<file path="src/rtl/cond_pkg.sv">
// Shared definitions for the SIMD condition unit: condition codes, flag bit
// positions inside a lane's NZCV nibble, and branch-decision modes.
package cond_pkg;

    typedef enum logic [3:0] {
        AL = 4'b0000,
        EQ = 4'b0001,
        NE = 4'b0010,
        CS = 4'b0011,
        GE = 4'b0100,
        LT = 4'b0101,
        GT = 4'b0110,
        LE = 4'b0111,
        CC = 4'b1000,
        MI = 4'b1001,
        PL = 4'b1010,
        NV = 4'b1111
    } cond_t;

    localparam int FLAG_N = 3;
    localparam int FLAG_Z = 2;
    localparam int FLAG_C = 1;
    localparam int FLAG_V = 0;

    localparam int BR_LANE0 = 0;
    localparam int BR_ANY   = 1;
    localparam int BR_ALL   = 2;

endpackage

</file>
<file path="src/rtl/cond_eval.sv">
// Single-lane condition evaluator: a 4-bit condition code against one NZCV nibble.
module cond_eval
    import cond_pkg::*;
(
    input  logic [3:0] cond_i,
    input  logic [3:0] flags_i,
    output logic       pass_o
);

    logic n, z, c, v;

    assign n = flags_i[FLAG_N];
    assign z = flags_i[FLAG_Z];
    assign c = flags_i[FLAG_C];
    assign v = flags_i[FLAG_V];

    // Reserved encodings fall through to the default and never pass.
    always_comb begin
        pass_o = 1'b0;
        case (cond_i)
            AL:      pass_o = 1'b1;
            EQ:      pass_o = z;
            NE:      pass_o = ~z;
            CS:      pass_o = c;
            GE:      pass_o = (n == v);
            LT:      pass_o = (n != v);
            GT:      pass_o = ~z & (n == v);
            LE:      pass_o = z | (n != v);
            CC:      pass_o = ~c;
            MI:      pass_o = n;
            PL:      pass_o = ~n;
            NV:      pass_o = 1'b0;
            default: pass_o = 1'b0;
        endcase
    end

endmodule

</file>
<file path="src/rtl/cond_unit_simd.sv">
// Per-lane NZCV registers with condition evaluation, lane predication, branch
// decision, an E->M predicate register and a saturating squash counter.
module cond_unit_simd
    import cond_pkg::*;
#(
    parameter int LANES   = 4,
    parameter int BR_MODE = 0,
    parameter int CNT_W   = 16
) (
    input  logic                 clk,
    input  logic                 reset,
    input  logic                 valid_e,
    input  logic                 stall,
    input  logic                 flush,
    input  logic [3:0]           cond_e,
    input  logic [LANES-1:0]     lane_en_e,
    input  logic [4*LANES-1:0]   alu_flags,
    input  logic [1:0]           flags_write,
    input  logic                 branch_e,
    output logic                 cond_ex,
    output logic [LANES-1:0]     lane_pred_e,
    output logic                 branch_taken,
    output logic [LANES-1:0]     lane_pred_m,
    output logic                 valid_m,
    output logic [4*LANES-1:0]   flags_q,
    output logic [CNT_W-1:0]     squash_cnt
);

    logic [LANES-1:0]   lane_pass;
    logic [LANES-1:0]   commit;
    logic [4*LANES-1:0] flags_d;
    logic [LANES-1:0]   lane_pred_m_q;
    logic               valid_m_q;
    logic [CNT_W-1:0]   squash_cnt_q;
    logic [CNT_W-1:0]   squash_cnt_d;
    logic               advance;
    logic               squash_inc;
    logic               decision;

    assign advance = ~stall & ~flush;

    genvar gi;
    generate
        for (gi = 0; gi < LANES; gi++) begin : g_lane
            cond_eval u_eval (
                .cond_i  (cond_e),
                .flags_i (flags_q[4*gi +: 4]),
                .pass_o  (lane_pass[gi])
            );

            assign commit[gi] = valid_e & advance & lane_pred_e[gi];

            // N,Z and C,V are written independently so partial-flag ops keep the rest.
            assign flags_d[4*gi+2 +: 2] = (commit[gi] & flags_write[1]) ?
                                          alu_flags[4*gi+2 +: 2] : flags_q[4*gi+2 +: 2];
            assign flags_d[4*gi +: 2]   = (commit[gi] & flags_write[0]) ?
                                          alu_flags[4*gi +: 2] : flags_q[4*gi +: 2];
        end
    endgenerate

    assign lane_pred_e = lane_pass & lane_en_e & {LANES{valid_e}};
    assign cond_ex     = lane_pass[0] & valid_e;

    // ALL mode ignores disabled lanes but refuses to branch on an empty mask.
    always_comb begin
        decision = 1'b0;
        case (BR_MODE)
            BR_LANE0: decision = lane_pass[0];
            BR_ANY:   decision = |lane_pred_e;
            BR_ALL:   decision = (|lane_en_e) & (&(lane_pass | ~lane_en_e));
            default:  decision = 1'b0;
        endcase
    end

    assign branch_taken = branch_e & valid_e & ~flush & decision;

    assign squash_inc   = valid_e & advance & (lane_pred_e == '0);
    assign squash_cnt_d = (squash_inc && squash_cnt_q != {CNT_W{1'b1}}) ?
                          squash_cnt_q + {{(CNT_W-1){1'b0}}, 1'b1} : squash_cnt_q;

    always_ff @(posedge clk) begin
        if (!reset) begin
            flags_q       <= '0;
            lane_pred_m_q <= '0;
            valid_m_q     <= 1'b0;
            squash_cnt_q  <= '0;
        end else begin
            flags_q      <= flags_d;
            squash_cnt_q <= squash_cnt_d;
            if (flush) begin
                lane_pred_m_q <= '0;
                valid_m_q     <= 1'b0;
            end else if (!stall) begin
                lane_pred_m_q <= lane_pred_e;
                valid_m_q     <= valid_e;
            end
        end
    end

    assign lane_pred_m = lane_pred_m_q;
    assign valid_m     = valid_m_q;
    assign squash_cnt  = squash_cnt_q;

endmodule

</file>
<file path="config.mk">
export PLATFORM = asap7
export DESIGN_NAME = cond_unit_simd
export DESIGN_NICKNAME = d
export VERILOG_FILES = /design/src/rtl/cond_pkg.sv /design/src/rtl/cond_eval.sv /design/src/rtl/cond_unit_simd.sv
export SDC_FILE = /design/constraint.sdc
export NUM_CORES = 1
export LEC_CHECK = 0
export BUFFER_PORTS_ARGS = -buffer_cell BUFx2_ASAP7_75t_R
export CAP_MARGIN = 20
export CORE_UTILIZATION = 45
export CORNER = TC
export CTS_CLUSTER_SIZE = 40
export DETAILED_ROUTE_END_ITERATION = 7
export PLACE_DENSITY = 0.74
export SLEW_MARGIN = 40
export SYNTH_ARGS = -nofsm -noshare
export SYNTH_HDL_FRONTEND = slang
export SYNTH_SLANG_ARGS = --single-unit
</file>
<file path="constraint.sdc">
# times in ps, capacitances in fF
create_clock -name clk -period 890 [get_ports clk]
set_clock_uncertainty 10 [all_clocks]
set_input_delay 89 -clock clk [delete_from_list [all_inputs] [get_ports clk]]
set_output_delay 89 -clock clk [all_outputs]
set_load 5 [all_outputs]
</file>
<file path="asap7_excerpts/config.mk">
# From asap7/config.mk (excerpt)
# A value set with ?= is a default, which the design's own settings replace.
export DONT_USE_CELLS          = *x1p*_ASAP7* *xp*_ASAP7*
export DONT_USE_CELLS          += SDF* ICG*
export MIN_ROUTING_LAYER       ?= M2
export MIN_CLK_ROUTING_LAYER   ?= M4
export MAX_ROUTING_LAYER       ?= M7
</file>
<file path="asap7_excerpts/tech.lef">
# From asap7/lef/asap7_tech_1x_201209.lef (excerpt)
LAYER M1
  TYPE ROUTING ;
  DIRECTION VERTICAL ;
  PITCH 0.036 ;
  WIDTH 0.018 ;
END M1
LAYER M2
  TYPE ROUTING ;
  DIRECTION HORIZONTAL ;
  WIDTH 0.018 ;
  PITCH 0.045 0.036 ;
END M2
LAYER M3
  TYPE ROUTING ;
  DIRECTION VERTICAL ;
  PITCH 0.036 ;
  WIDTH 0.018 ;
END M3
LAYER M4
  TYPE ROUTING ;
  DIRECTION HORIZONTAL ;
  PITCH 0.048 ;
  WIDTH 0.024 ;
END M4
LAYER M5
  TYPE ROUTING ;
  DIRECTION VERTICAL ;
  PITCH 0.048 ;
  WIDTH 0.024 ;
END M5
LAYER M6
  TYPE ROUTING ;
  DIRECTION HORIZONTAL ;
  PITCH 0.064 ;
  WIDTH 0.032 ;
END M6
LAYER M7
  TYPE ROUTING ;
  DIRECTION VERTICAL ;
  PITCH 0.064 ;
  WIDTH 0.032 ;
  TYPE ROUTING ;
  DIRECTION VERTICAL ;
END M7
# From asap7/lef/asap7sc7p5t_28_R_1x_220121a.lef (excerpt)
SITE asap7sc7p5t
  CLASS CORE ;
  SIZE 0.054 BY 0.270 ;
END asap7sc7p5t
</file>
<file path="asap7_excerpts/setRC.tcl">
# From asap7/setRC.tcl (excerpt)
# kohm/um and fF/um, for estimates until the routed wires are extracted.
set_layer_rc -layer M2 -resistance 4.62311E-02 -capacitance 1.84542E-01
set_layer_rc -layer M3 -resistance 3.63251E-02 -capacitance 1.53955E-01
set_layer_rc -layer M4 -resistance 2.03083E-02 -capacitance 1.89434E-01
set_layer_rc -layer M5 -resistance 1.93005E-02 -capacitance 1.71593E-01
set_layer_rc -layer M6 -resistance 1.18619E-02 -capacitance 1.76146E-01
set_layer_rc -layer M7 -resistance 1.25311E-02 -capacitance 1.47030E-01
set_wire_rc -signal -resistance 3.23151E-02 -capacitance 1.73323E-01
set_wire_rc -clock -resistance 5.13971E-02 -capacitance 1.44549E-01
</file>
<file path="asap7_excerpts/cells.lib">
/* An excerpt, not the whole library; the values are those that the flow read. It holds, for a
   selection of cell families, the type with the most instances after synthesis of run 1. Some cells
   of the worst setup path after layout of run 1 are included. Delay tables are given for some arcs
   of that path, cut to the rows and columns near its slews and loads. Of an arc's conditions, only
   those that set its delay on the path are kept. All files have the units and conditions of the
   first. Everything else is left out. */
/* asap7/lib/NLDM/asap7sc7p5t_AO_RVT_TT_nldm_211120.lib.gz */
library (asap7sc7p5t_AO_RVT_TT_nldm_211120) {
  delay_model : table_lookup;
  capacitive_load_unit (1,ff);
  leakage_power_unit : "1pW";
  time_unit : "1ps";
  voltage_unit : "1V";
  nom_temperature : 25;
  nom_voltage : 0.7;
  operating_conditions (PVT_0P7V_25C) {
    process : 1;
    temperature : 25;
    voltage : 0.7;
  }
  lu_table_template (delay_template_7x7_x1) {
    variable_1 : input_net_transition;
    variable_2 : total_output_net_capacitance;
  }
  cell (AO211x2_ASAP7_75t_R) {
    area : 0.23328;
    pin (Y) {
      direction : output;
      function : "(A1 * A2) + (B) + (C)";
      max_capacitance : 92.16;
      timing () {
        related_pin : "C";
        timing_sense : positive_unate;
        timing_type : combinational;
        when : "(A1 * !A2 * !B)";
        cell_fall (delay_template_7x7_x1) {
          index_1 ("5, 10, 20");
          index_2 ("1.44, 2.88, 5.76");
          values ( \
            "22.6603, 26.131, 31.8664", \
            "23.9031, 27.3672, 33.1034", \
            "26.8414, 30.2974, 36.0272" \
          );
        }
      }
    }
    pin (A1) {
      direction : input;
      capacitance : 0.904652;
    }
    pin (A2) {
      direction : input;
      capacitance : 0.85239;
    }
    pin (B) {
      direction : input;
      capacitance : 0.820134;
    }
    pin (C) {
      direction : input;
      capacitance : 0.859869;
    }
  }
}
/* asap7/lib/NLDM/asap7sc7p5t_INVBUF_RVT_TT_nldm_220122.lib.gz */
library (asap7sc7p5t_INVBUF_RVT_TT_nldm_211120) {
  lu_table_template (delay_template_7x7_x1) {
    variable_1 : input_net_transition;
    variable_2 : total_output_net_capacitance;
  }
  cell (BUFx2_ASAP7_75t_R) {
    area : 0.0729;
    pin (Y) {
      direction : output;
      function : "A";
      max_capacitance : 92.16;
      timing () {
        related_pin : "A";
        timing_sense : positive_unate;
        timing_type : combinational;
        cell_fall (delay_template_7x7_x1) {
          index_1 ("10, 20");
          index_2 ("2.88, 5.76, 11.52");
          values ( \
            "23.2247, 28.4881, 38.1668", \
            "26.8191, 32.0155, 41.7962" \
          );
        }
      }
    }
    pin (A) {
      direction : input;
      capacitance : 0.534279;
    }
  }
  cell (INVx1_ASAP7_75t_R) {
    area : 0.04374;
    leakage_power () {
      value : 51.1588;
    }
    pin (Y) {
      direction : output;
      function : "!A";
      max_capacitance : 46.08;
      timing () {
        related_pin : "A";
        timing_sense : negative_unate;
        timing_type : combinational;
        cell_fall (delay_template_7x7_x1) {
          index_1 ("40, 80, 160");
          index_2 ("0.72, 1.44, 2.88, 5.76, 11.52");
          values ( \
            "13.269, 17.8226, 24.5832, 35.049, 53.655", \
            "17.3575, 23.7179, 33.1966, 47.1425, 68.0362", \
            "22.5185, 31.2389, 44.3655, 63.7283, 92.1292" \
          );
        }
      }
    }
    pin (A) {
      direction : input;
      capacitance : 0.619928;
    }
  }
}
/* asap7/lib/NLDM/asap7sc7p5t_OA_RVT_TT_nldm_211120.lib.gz */
library (asap7sc7p5t_OA_RVT_TT_nldm_211120) {
  lu_table_template (delay_template_7x7_x1) {
    variable_1 : input_net_transition;
    variable_2 : total_output_net_capacitance;
  }
  cell (OA211x2_ASAP7_75t_R) {
    area : 0.11664;
    leakage_power () {
      value : 158.446;
    }
    pin (Y) {
      direction : output;
      function : "(A1 * B * C) + (A2 * B * C)";
      max_capacitance : 92.16;
      timing () {
        related_pin : "B";
        timing_sense : positive_unate;
        timing_type : combinational;
        when : "(A1 * A2 * C)";
        cell_fall (delay_template_7x7_x1) {
          index_1 ("40, 80");
          index_2 ("1.44, 2.88");
          values ( \
            "47.7278, 51.6978", \
            "61.6576, 65.7377" \
          );
        }
      }
    }
    pin (A1) {
      direction : input;
      capacitance : 0.488092;
    }
    pin (A2) {
      direction : input;
      capacitance : 0.516908;
    }
    pin (B) {
      direction : input;
      capacitance : 0.393812;
    }
    pin (C) {
      direction : input;
      capacitance : 0.404454;
    }
  }
}
/* asap7/lib/NLDM/asap7sc7p5t_SEQ_RVT_TT_nldm_220123.lib */
library (asap7sc7p5t_SEQ_RVT_TT_nldm_220123) {
  cell (DFFHQNx1_ASAP7_75t_R) {
    area : 0.2916;
    leakage_power () {
      value : 229.737;
    }
    pin (QN) {
      direction : output;
      function : "IQN";
      max_capacitance : 46.08;
    }
    pin (CLK) {
      direction : input;
      capacitance : 0.474736;
    }
    pin (D) {
      direction : input;
      capacitance : 0.558822;
    }
    ff (IQN,IQNN) {
      clocked_on : "CLK";
      next_state : "!D";
    }
  }
}
/* asap7/lib/NLDM/asap7sc7p5t_SIMPLE_RVT_TT_nldm_211120.lib.gz */
library (asap7sc7p5t_SIMPLE_RVT_TT_nldm_211120) {
  lu_table_template (delay_template_7x7_x1) {
    variable_1 : input_net_transition;
    variable_2 : total_output_net_capacitance;
  }
  cell (AND2x2_ASAP7_75t_R) {
    area : 0.08748;
    leakage_power () {
      value : 149.786;
    }
    pin (Y) {
      direction : output;
      function : "(A * B)";
      max_capacitance : 92.16;
    }
    pin (A) {
      direction : input;
      capacitance : 0.483326;
    }
    pin (B) {
      direction : input;
      capacitance : 0.526322;
    }
  }
  cell (NAND2x1_ASAP7_75t_R) {
    area : 0.08748;
    leakage_power () {
      value : 91.2355;
    }
    pin (Y) {
      direction : output;
      function : "(!A) + (!B)";
      max_capacitance : 46.08;
      timing () {
        related_pin : "A";
        timing_sense : negative_unate;
        timing_type : combinational;
        cell_rise (delay_template_7x7_x1) {
          index_1 ("10, 20");
          index_2 ("2.88, 5.76");
          values ( \
            "20.9162, 32.3863", \
            "24.5881, 36.0576" \
          );
        }
      }
    }
    pin (A) {
      direction : input;
      capacitance : 0.990183;
    }
    pin (B) {
      direction : input;
      capacitance : 0.990331;
    }
  }
}
</file>
Use of the excerpt's cells after synthesis of run 1
Instances and area: INVx1 (number 53, total area 2.318 µm²); DFFHQNx1 (number 37, total area 10.789 µm²); OA211x2 (number 26, total area 3.033 µm²); NAND2x1 (number 22, total area 1.925 µm²); AND2x2 (number 21, total area 1.837 µm²); BUFx2 (number 9, total area 0.656 µm²); AO211x2 (number 1, total area 0.233 µm²); types not in the excerpt (25) (number 128, total area 14.274 µm²); total (number 297, total area 35.065 µm²).

Cell delays on the worst setup path of the routed design of run 1
Extracted parasitics: loads include the wires, and delays are computed at the effective capacitance, not at the whole load.

Kind: input port to output port. Input arrival: 89.0 ps.

Arc by arc: BUFx2 (pins A to Y, transitions rise to rise, wire delay to the input 0.1 ps, slew at the input 0.2 ps, fanout 15, output load 11.12 fF, arc delay 34.7 ps); INVx1 (pins A to Y, transitions rise to fall, wire delay to the input 2.2 ps, slew at the input 55.6 ps, fanout 11, output load 6.60 fF, arc delay 42.5 ps); OA211x2 (pins B to Y, transitions fall to fall, wire delay to the input 0.3 ps, slew at the input 55.7 ps, fanout 1, output load 0.54 fF, arc delay 50.7 ps); OA211x2 (pins A1 to Y, transitions fall to fall, wire delay to the input 0.0 ps, slew at the input 12.8 ps, fanout 2, output load 2.11 fF, arc delay 35.3 ps); AO211x2 (pins C to Y, transitions fall to fall, wire delay to the input 0.1 ps, slew at the input 18.0 ps, fanout 3, output load 2.30 fF, arc delay 28.2 ps); NAND2x1 (pins A to Y, transitions fall to rise, wire delay to the input 0.1 ps, slew at the input 14.0 ps, fanout 4, output load 3.74 fF, arc delay 25.5 ps); INVx1 (pins A to Y, transitions rise to fall, wire delay to the input 0.8 ps, slew at the input 40.6 ps, fanout 1, output load 0.59 fF, arc delay 12.5 ps); BUFx2 (pins A to Y, transitions fall to fall, wire delay to the input 0.0 ps, slew at the input 13.2 ps, fanout 1, output load 5.15 fF, arc delay 28.3 ps).

Arrival: 350.8 ps. Data required time: 791.0 ps. Setup slack: 440.2 ps.

==> flow_metrics.py, run 1 <==
metrics = {
    "sta": {
        "hold_viol": 0,
        "period_share_pct": 50.5,
        "setup_viol": 0,
        "setup_tns_ps": 0,
        "fin_hold_ws_ps": 49.2,
        "worstMarginPinSlew_ps": 170,
        "period_needed_ps": 450,
        "max-slew-margin-rel_pct": 46.9,
        "rsz0062_at_grt": "no",
        "fmax_mhz": 2220,
        "report.final.slew_viol_count": 0,
    },
    "placement": {
        "gp_congestion": 0.571,
        "dpl.hpwl_um": 571,
        "io_buffer_count": 74,
        "dp_cells": 423,
    },
    "clock_network": {
        "clock_tree.htree_level_count": 2,
        "clkSlewWorstSetupHoldPaths_ps": 39,
        "cts_sinks": 37,
        "postCtsSetupBuffers": 0,
        "cts_made_buffers": 5,
        "cts_tree": "built",
        "insertion_delay_ps": 55,
        "clock-root-buffer": "BUFx2",
        "ctsLongestPathBuffers": 2,
        "cts_resized": 0,
        "ctsHoldBuffers": 0,
    },
    "logic_synthesis": {
        "syn_nets": 329,
        "yosysWarnings": 1,
        "synth-seq-cells": 37,
        "ys_seq_area_share_pct": 30.8,
        "ys.flop_type": "DFFHQNx1",
        "synth.avg_cell_area_um2": 0.118,
        "synth_cell_types": 32,
        "postSynth.asyncResetShare_pct": 0,
        "syn-cell-area_um2": 35.1,
        "synthCells": 297,
    },
    "critical_path": {
        "arrival_ps": 351,
        "endpoint_kind": "primary output",
        "crit_fanout": 15,
        "startpoint_type": "input port",
        "required_ps": 791,
        "crit_type": "input port to primary output",
        "ff2ff_setup_slack_ps": 447,
    },
    "floorplanning": {
        "initial_core_util_pct": 46.4,
        "fp.dieArea_um2": 117,
        "fp.dieH_um": 10.8,
        "die_w_um": 10.8,
        "design.core.area_um2": 75.6,
        "io_pins": 75,
        "rows": 32,
    },
    "routing": {
        "vias_per_cell": 6.56,
        "drc": 0,
        "vias": 2829,
        "firstDrtPassIters": 2,
        "ant_nets": 0,
        "wl_um": 736,
        "post_drt_wl_per_cell_um": 1.71,
        "drt_iter0_drc": 63,
    },
    "power_and_ir_drop": {
        "leakage_nw": 39.6,
        "p_per_area_mw_per_mm2": 2160,
        "ir_drop_uv": 594,
    },
    "run": {
        "max_cap_violations": 0,
    },
    "global_routing": {
        "overflow": 0,
        "grt_start_max_net_pins": 35,
        "grt_first_pass_wirelength_mm": 1.19,
        "grt_pass1_vias": 2650,
        "grtUsageTotal_pct": 7.91,
    },
    "final_layout": {
        "final_cell_count_no_fill": 431,
        "layout-drive-gt1-share_pct": 45.8,
        "area_growth_pct": 19.0,
        "final_nets": 398,
        "num_antenna_cells": 0,
    },
    "worst_hold_path": {
        "hp-class": "input port to flip-flop",
    },
    "outcome": {
        "outcome": "complete, no violations",
    },
}
## per-stage QoR
step                      instance area (um^2)  power, mW  utilization, %  setup WS (ps)
after floorplan                           35.1     0.0629               -            497
after global placement                    41.1     0.0664            54.4            392
after detailed placement                  41.1     0.0664            54.4            387
after CTS                                 41.7     0.0906            55.2            444
after global routing                      41.7     0.0927            55.2            430
final                                     41.7     0.0902            55.2            440
## layout by cell type, fill, tap and decap left out, types with 3 or more instances in the layout
| master | count |
|---|---|
| AND3x2 | 4 |
| AO31x2 | 5 |
| OR2x2 | 12 |
| DFFHQNx1 | 37 |
| INVx1 | 53 |
| OAI21x1 | 4 |
| NAND2x1 | 22 |
| BUFx2 | 80 |
| XNOR2x2 | 7 |
| OR5x1 | 3 |
| AO21x1 | 20 |
| OR4x1 | 5 |
| AO32x1 | 3 |
| OR3x1 | 16 |
| AND2x2 | 21 |
| NOR2x1 | 11 |
| AND3x1 | 11 |
| OA211x2 | 26 |
| AND4x1 | 4 |
| OA21x2 | 6 |
## registers in the layout, indices dropped and copies added (netlist names)
name and count:
squash_cnt 16, flags_q 16, lane_pred_m 4, valid_m 1
## area by class of cell
| type | count | area [um^2] |
|---|---|---|
| fill | 438 | 33.9 |
| multi-input combinational | 195 | 20.7 |
| sequential | 37 | 10.8 |
| timing repair buffer | 74 | 5.39 |
| inverter | 53 | 2.32 |
| tap | 64 | 1.87 |
| clock buffer | 6 | 0.437 |
| clock inverter | 2 | 0.175 |
## layer usage
metal,track usage (%),up-vias,wire [um]
M7,0,-,0
M6,0,0,0
M5,2.83,0,40
M4,3.30,47,76
M3,14.3,187,310
M2,18.4,1450,309
M1,-,1145,-
## power breakdown
group          total [mW]  switching [mW]  internal, mW
clock network      0.0259          0.0179       0.00802
logic              0.0147         0.00839       0.00631
registers          0.0495        0.000291        0.0492
total              0.0902          0.0266        0.0635
## worst paths after layout
kind	start	cells after the start	endpoint
hold / removal	alu_flags[2]	2	flags_q[2]
setup / recovery	cond_e[3]	8	lane_pred_e[1]
hold reg to reg	squash_cnt[15]	2	squash_cnt[15]
setup reg to reg	squash_cnt[4]	7	squash_cnt[0]
## cell usage after synthesis (3+ instances only)
master	instances	area (um^2)
AND2x2	21	1.84
OR4x1	5	0.510
AO32x1	3	0.350
OR5x1	3	0.350
OA211x2	26	3.03
AO21x1	20	1.75
INVx1	53	2.32
AND3x2	4	0.408
OR2x2	12	1.05
NAND2x1	22	1.92
BUFx2	9	0.656
OAI21x1	4	0.467
NOR2x1	11	0.962
AO31x2	5	1.17
XNOR2x2	7	1.12
OA21x2	6	0.612
AND4x1	4	0.408
AND3x1	11	0.962
OR3x1	16	1.40
DFFHQNx1	37	10.8
## logic make-up after synthesis
| group | share of synthesized area, % |
|---|---|
| AOI/OAI and AO/OA | 25.8 |
| xor gates and xnor gates | 4.12 |
| buffers and inverters | 10.1 |
| DFF | 30.8 |
| and+or+nand+nor | 29.3 |
## critical path, cell delays in order
cell     delay [ps]
BUFx2            35
INVx1            42
OA211x2          51
OA211x2          35
AO211x2          28
NAND2x1          25
INVx1            12
BUFx2            28
No activity file was read; power rests on OpenSTA's default activity.
==> run 2: changes to the inputs <==
clock period = 440 ps   (was 890 ps; I/O delays follow)
==> run 2 against run 1 <==
  * Final cell count up 1.6%
  * Die area unchanged
  * Final area up 1.7%
  * Critical endpoint is now squash_cnt[7]
  * Largest cell class unchanged
  * Largest power group unchanged
==> flow_metrics.py, run 2 (synthesis gave the netlist of run 1 again) <==
metrics = {
    "sta": {
        "fin_hold_ws_ps": 4.67,
        "period_share_pct": 94.8,
        "fmax_mhz": 2400,
        "report.final.slew_viol_count": 0,
        "setup_viol": 0,
        "worstMarginPinSlew_ps": 109,
        "timing.final.ws_setup_ps": 22.9,
        "max-slew-margin-rel_pct": 66.0,
        "setup_tns_ps": 0,
        "hold_viol": 0,
        "period_needed_ps": 417,
        "rsz0062_at_grt": "no",
    },
    "global_routing": {
        "grt_first_pass_wirelength_mm": 1.19,
        "grt_start_max_net_pins": 35,
        "overflow": 0,
        "grt_pass1_vias": 2721,
        "grtUsageTotal_pct": 7.98,
    },
    "placement": {
        "dp_cells": 427,
        "gp_congestion": 0.593,
        "pre_cts_ws_ps": 30.7,
        "dpl.hpwl_um": 579,
        "io_buffer_count": 74,
    },
    "final_layout": {
        "final_common_cell": "BUFx2",
        "final_nets": 405,
        "final_cell_mix": "BUFx2 (82), INVx1 (53), DFFHQNx1 (37)",
        "final_cell_count_no_fill": 438,
        "layout-drive-gt1-share_pct": 46.8,
        "num_antenna_cells": 0,
        "area_growth_pct": 21.1,
    },
    "power_and_ir_drop": {
        "leakage_nw": 40.6,
        "clockPowerShare_pct": 32.2,
        "p_switching_mw": 0.0561,
        "combPwrFrac_pct": 16.1,
        "ir_drop_uv": 1660,
        "p_int_mw": 0.137,
        "pwr-share-seq_pct": 51.7,
        "p_per_area_mw_per_mm2": 4560,
        "power.share.switching_pct": 29.0,
    },
    "critical_path": {
        "arrival_ps": 451,
        "reg2regPathDepth": 8,
        "r2r-end": "squash_cnt[7]",
        "crit_type": "flip-flop to flip-flop",
        "required_ps": 474,
        "crit_fanout": 11,
        "startpoint_type": "flip-flop",
        "endpoint_kind": "flip-flop",
        "r2r_start": "squash_cnt[4]",
        "ff2ff_setup_slack_ps": 23,
    },
    "clock_network": {
        "cts_sinks": 37,
        "clock_tree.htree_level_count": 2,
        "ctsLongestPathBuffers": 2,
        "clkSlewWorstSetupHoldPaths_ps": 41,
        "cts_made_buffers": 5,
        "insertion_delay_ps": 56,
        "cts_tree": "built",
        "postCtsSetupBuffers": 0,
        "clock-root-buffer": "BUFx2",
    },
    "routing": {
        "drc": 0,
        "drt_iter0_drc": 72,
        "firstDrtPassIters": 2,
        "vias_per_cell": 6.49,
        "vias": 2843,
        "wl_um": 750,
        "post_drt_wl_per_cell_um": 1.71,
        "ant_nets": 0,
    },
    "worst_hold_path": {
        "hold_end": "flags_q[0]",
        "hp-start": "alu_flags[0]",
        "hp-class": "input port to flip-flop",
        "hold_depth": 2,
    },
    "run": {
        "max_cap_violations": 0,
    },
    "floorplanning": {
        "design.core.area_um2": 75.6,
        "die_w_um": 10.8,
        "rows": 32,
        "io_pins": 75,
        "fp.dieArea_um2": 117,
        "initial_core_util_pct": 46.4,
        "fp.dieH_um": 10.8,
    },
    "outcome": {
        "outcome": "complete, no violations",
    },
}
-- run 2: cell count changes in the layout (fill, tap and decap cells not counted), sizes merged --
cell	previous run	this run
BUF	80	87
-- run 2: worst max-delay path by stage --
stage	from	end	slack (ps)
after floorplan	squash_cnt[4]	squash_cnt[1]	55
after global placement	squash_cnt[4]	squash_cnt[7]	37
after detailed placement	squash_cnt[4]	squash_cnt[7]	31
after CTS	squash_cnt[4]	squash_cnt[7]	27
after global routing	squash_cnt[4]	squash_cnt[7]	12
final	squash_cnt[4]	squash_cnt[7]	23
-- run 2: cell type report --
type	count	area [um^2]
Fill cell	417	33.1
Multi-Input combinational cell	195	20.7
Sequential cell	37	10.8
Timing Repair Buffer	81	5.96
Inverter	53	2.32
Tap cell	64	1.87
Clock buffer	6	0.569
Clock inverter	2	0.204
-- run 2: power groups by stage --
stage | combinational, mW | clock [mW] | sequential [mW]
2_1_floorplan | 0.0227 | 0 | 0.105
3_3_place_gp | 0.0304 | 0 | 0.105
3_5_place_dp | 0.0306 | 0 | 0.105
4_1_cts | 0.0306 | 0.0628 | 0.100
5_1_grt | 0.0324 | 0.0660 | 0.100
6_report | 0.0311 | 0.0622 | 0.100
-- run 2: repair_timing --
item,CTS,global route
hold buffers,0,3
setup endpoints to repair,0,0
resized for setup,0,0
endpoints found under the hold margin,0,3
-- run 2: worst max-delay path, cell delays in order, from the launching register on --
cell and delay, ps:
DFFHQNx1 68, OR5x1 66, OR3x1 45, OR3x1 43, OR5x1 54, INVx1 11
OR4x1 48, OR3x1 30, AND3x2 27
-- run 2: layer usage --
layer  wire length [um]  GRT usage [%]  up-vias
M7                    0              0        -
M5                   32           2.69        0
M2                  308           18.5     1472
M4                   86           3.37       42
M1                    -              -     1159
M6                    0              0        0
M3                  323           14.6      170
-- run 2: through the flow --
step	instance area [um^2]	total power, mW	util (%)
floorplan	35.1	0.127	-
global placement	41.5	0.135	54.9
detailed placement	41.5	0.135	54.9
CTS	42.2	0.193	55.9
global route	42.5	0.198	56.2
finish	42.5	0.193	56.2
==> run 3: changes to the inputs <==
REMOVE_ABC_BUFFERS = 1   (was not set)
SLEW_MARGIN = not set   (was 40)
==> run 3 against run 2 <==
  * Total power is 6.4% higher
  * Routed wire length up 0.53%
  * Clock power increased by 21%
  * First-iteration DRC count increased by 11%
  * Sequential power is essentially flat
==> flow_metrics.py, run 3 (synthesis gave the netlist of run 1 again) <==
metrics = {
    "power_and_ir_drop": {
        "combPwrFrac_pct": 14.8,
        "p_int_mw": 0.152,
        "p_total_mw": 0.206,
        "leakage_nw": 40.6,
        "pwr-share-seq_pct": 48.6,
        "p_per_area_mw_per_mm2": 4860,
        "power.share.switching_pct": 26.2,
        "clockPowerShare_pct": 36.5,
        "p_switching_mw": 0.0539,
        "ir_drop_uv": 1750,
    },
    "critical_path": {
        "crit_type": "flip-flop to flip-flop",
        "r2r-end": "squash_cnt[7]",
        "reg2regPathDepth": 8,
        "arrival_ps": 454,
        "crit_start": "squash_cnt[4]",
        "startpoint_type": "flip-flop",
        "ff2ff_setup_slack_ps": 23,
        "crit_end": "squash_cnt[7]",
        "endpoint_kind": "flip-flop",
        "required_ps": 477,
        "crit_fanout": 11,
        "r2r_start": "squash_cnt[4]",
    },
    "final_layout": {
        "fillCellCount": 456,
        "multiInputGateArea_um2": 20.7,
        "final_area_um2": 42.4,
        "num_antenna_cells": 0,
        "layout-drive-gt1-share_pct": 46.2,
        "area_growth_pct": 20.8,
        "seqCellArea_um2": 10.8,
        "final_cell_mix": "BUFx2 (79), INVx1 (53), DFFHQNx1 (37)",
        "final_common_cell": "BUFx2",
        "final_nets": 401,
    },
    "clock_network": {
        "cts_tree": "built",
        "postCtsSetupBuffers": 0,
        "clkSlewWorstSetupHoldPaths_ps": 40,
        "cts_resized": 0,
        "cts_made_buffers": 5,
        "insertion_delay_ps": 55,
        "clock-root-buffer": "BUFx2",
        "ctsHoldBuffers": 0,
        "ctsLongestPathBuffers": 2,
        "clock_tree.htree_level_count": 2,
        "cts_sinks": 37,
    },
    "routing": {
        "drc": 0,
        "post_drt_wl_per_cell_um": 1.74,
        "wl_um": 754,
        "drt_iter0_drc": 80,
        "firstDrtPassIters": 3,
        "ant_nets": 0,
        "vias": 2815,
        "vias_per_cell": 6.49,
    },
    "global_routing": {
        "gr-usage-m3_pct": 16.1,
        "grtUsageTotal_pct": 8.16,
        "top_usage_layer": "M2",
        "gr-usage-m2_pct": 17.5,
        "grt_first_pass_wirelength_mm": 1.22,
        "grt_pass1_vias": 2745,
        "grt_use_m4_pct": 3.22,
        "overflow": 0,
        "grt_start_max_net_pins": 35,
    },
    "floorplanning": {
        "design.core.area_um2": 75.6,
        "initial_core_util_pct": 46.4,
        "fp.dieArea_um2": 117,
        "fp.dieH_um": 10.8,
        "io_pins": 75,
        "rows": 32,
        "die_w_um": 10.8,
    },
    "sta": {
        "rsz0062_at_grt": "no",
        "setup_tns_ps": 0,
        "setup_viol": 0,
        "period_needed_ps": 417,
        "max-slew-margin-rel_pct": 65.1,
        "worstMarginPinSlew_ps": 112,
        "fin_hold_ws_ps": 4.18,
        "fmax_mhz": 2400,
        "report.final.slew_viol_count": 0,
        "period_share_pct": 94.8,
        "hold_viol": 0,
    },
    "placement": {
        "gp_congestion": 0.556,
        "place_area_um2": 41.4,
        "dpl.hpwl_um": 591,
        "io_buffer_count": 74,
    },
    "run": {
        "max_cap_violations": 0,
    },
    "worst_hold_path": {
        "hp-class": "input port to flip-flop",
    },
    "outcome": {
        "outcome": "complete, no violations",
    },
}
==> run 3: cell types whose count changed in the layout (fill, tap and decap cells not counted), sizes merged <==
| cell | delta |
|---|---|
| BUF | -3 |
| INV | -1 |
==> run 3: power groups by stage <==
stage	Clock [mW]	Sequential, mW	Combinational (mW)
2_1_floorplan	0	0.105	0.0180
3_3_place_gp	0	0.105	0.0302
3_5_place_dp	0	0.105	0.0304
4_1_cts	0.0757	0.100	0.0306
5_1_grt	0.0786	0.100	0.0319
6_report	0.0752	0.100	0.0306
==> run 3: cell type report <==
| type | count | area share, % |
|---|---|---|
| clock buffer | 7 | 2.17 |
| clock inverter | 1 | 0.172 |
| inverter | 53 | 5.47 |
| multi-input combinational | 195 | 49.0 |
| sequential | 37 | 25.5 |
| tap | 64 | 4.40 |
| timing repair buffer | 77 | 13.4 |
==> run 3: how the worst min path moves through the flow <==
stage,from,to,cells past startpoint
6_report,alu_flags[9],flags_q[9],2
5_1_grt,alu_flags[8],flags_q[8],2
4_1_cts,alu_flags[8],flags_q[8],2
3_5_place_dp,squash_cnt[15],squash_cnt[15],2
3_3_place_gp,squash_cnt[15],squash_cnt[15],2
2_1_floorplan,reset,squash_cnt[10],1
==> run 3: per-layer routing <==
layer  up-vias  wire length [um]
M4          45                86
M2        1448               275
M3         171               353
M1        1151                 -
M7           -                 0
M6           0                 0
M5           0                38
==> run 3: worst max-delay path: stages (launching register included) <==
cell,delay (ps)
DFFHQNx1,69
OR5x1,67
OR3x1,45
OR3x1,43
OR5x1,55
INVx1,11
OR4x1,49
OR3x1,30
AND3x2,27
==> run 3: per-stage QoR <==
stage	cells	util [%]	worst slack, ps
2_1_floorplan	285	-	28.1
3_5_place_dp	426	54.7	26.6
6_report	434	56.1	22.7
5_1_grt	434	56.1	14.8
3_3_place_gp	426	54.7	26.0
4_1_cts	434	56.1	26.8
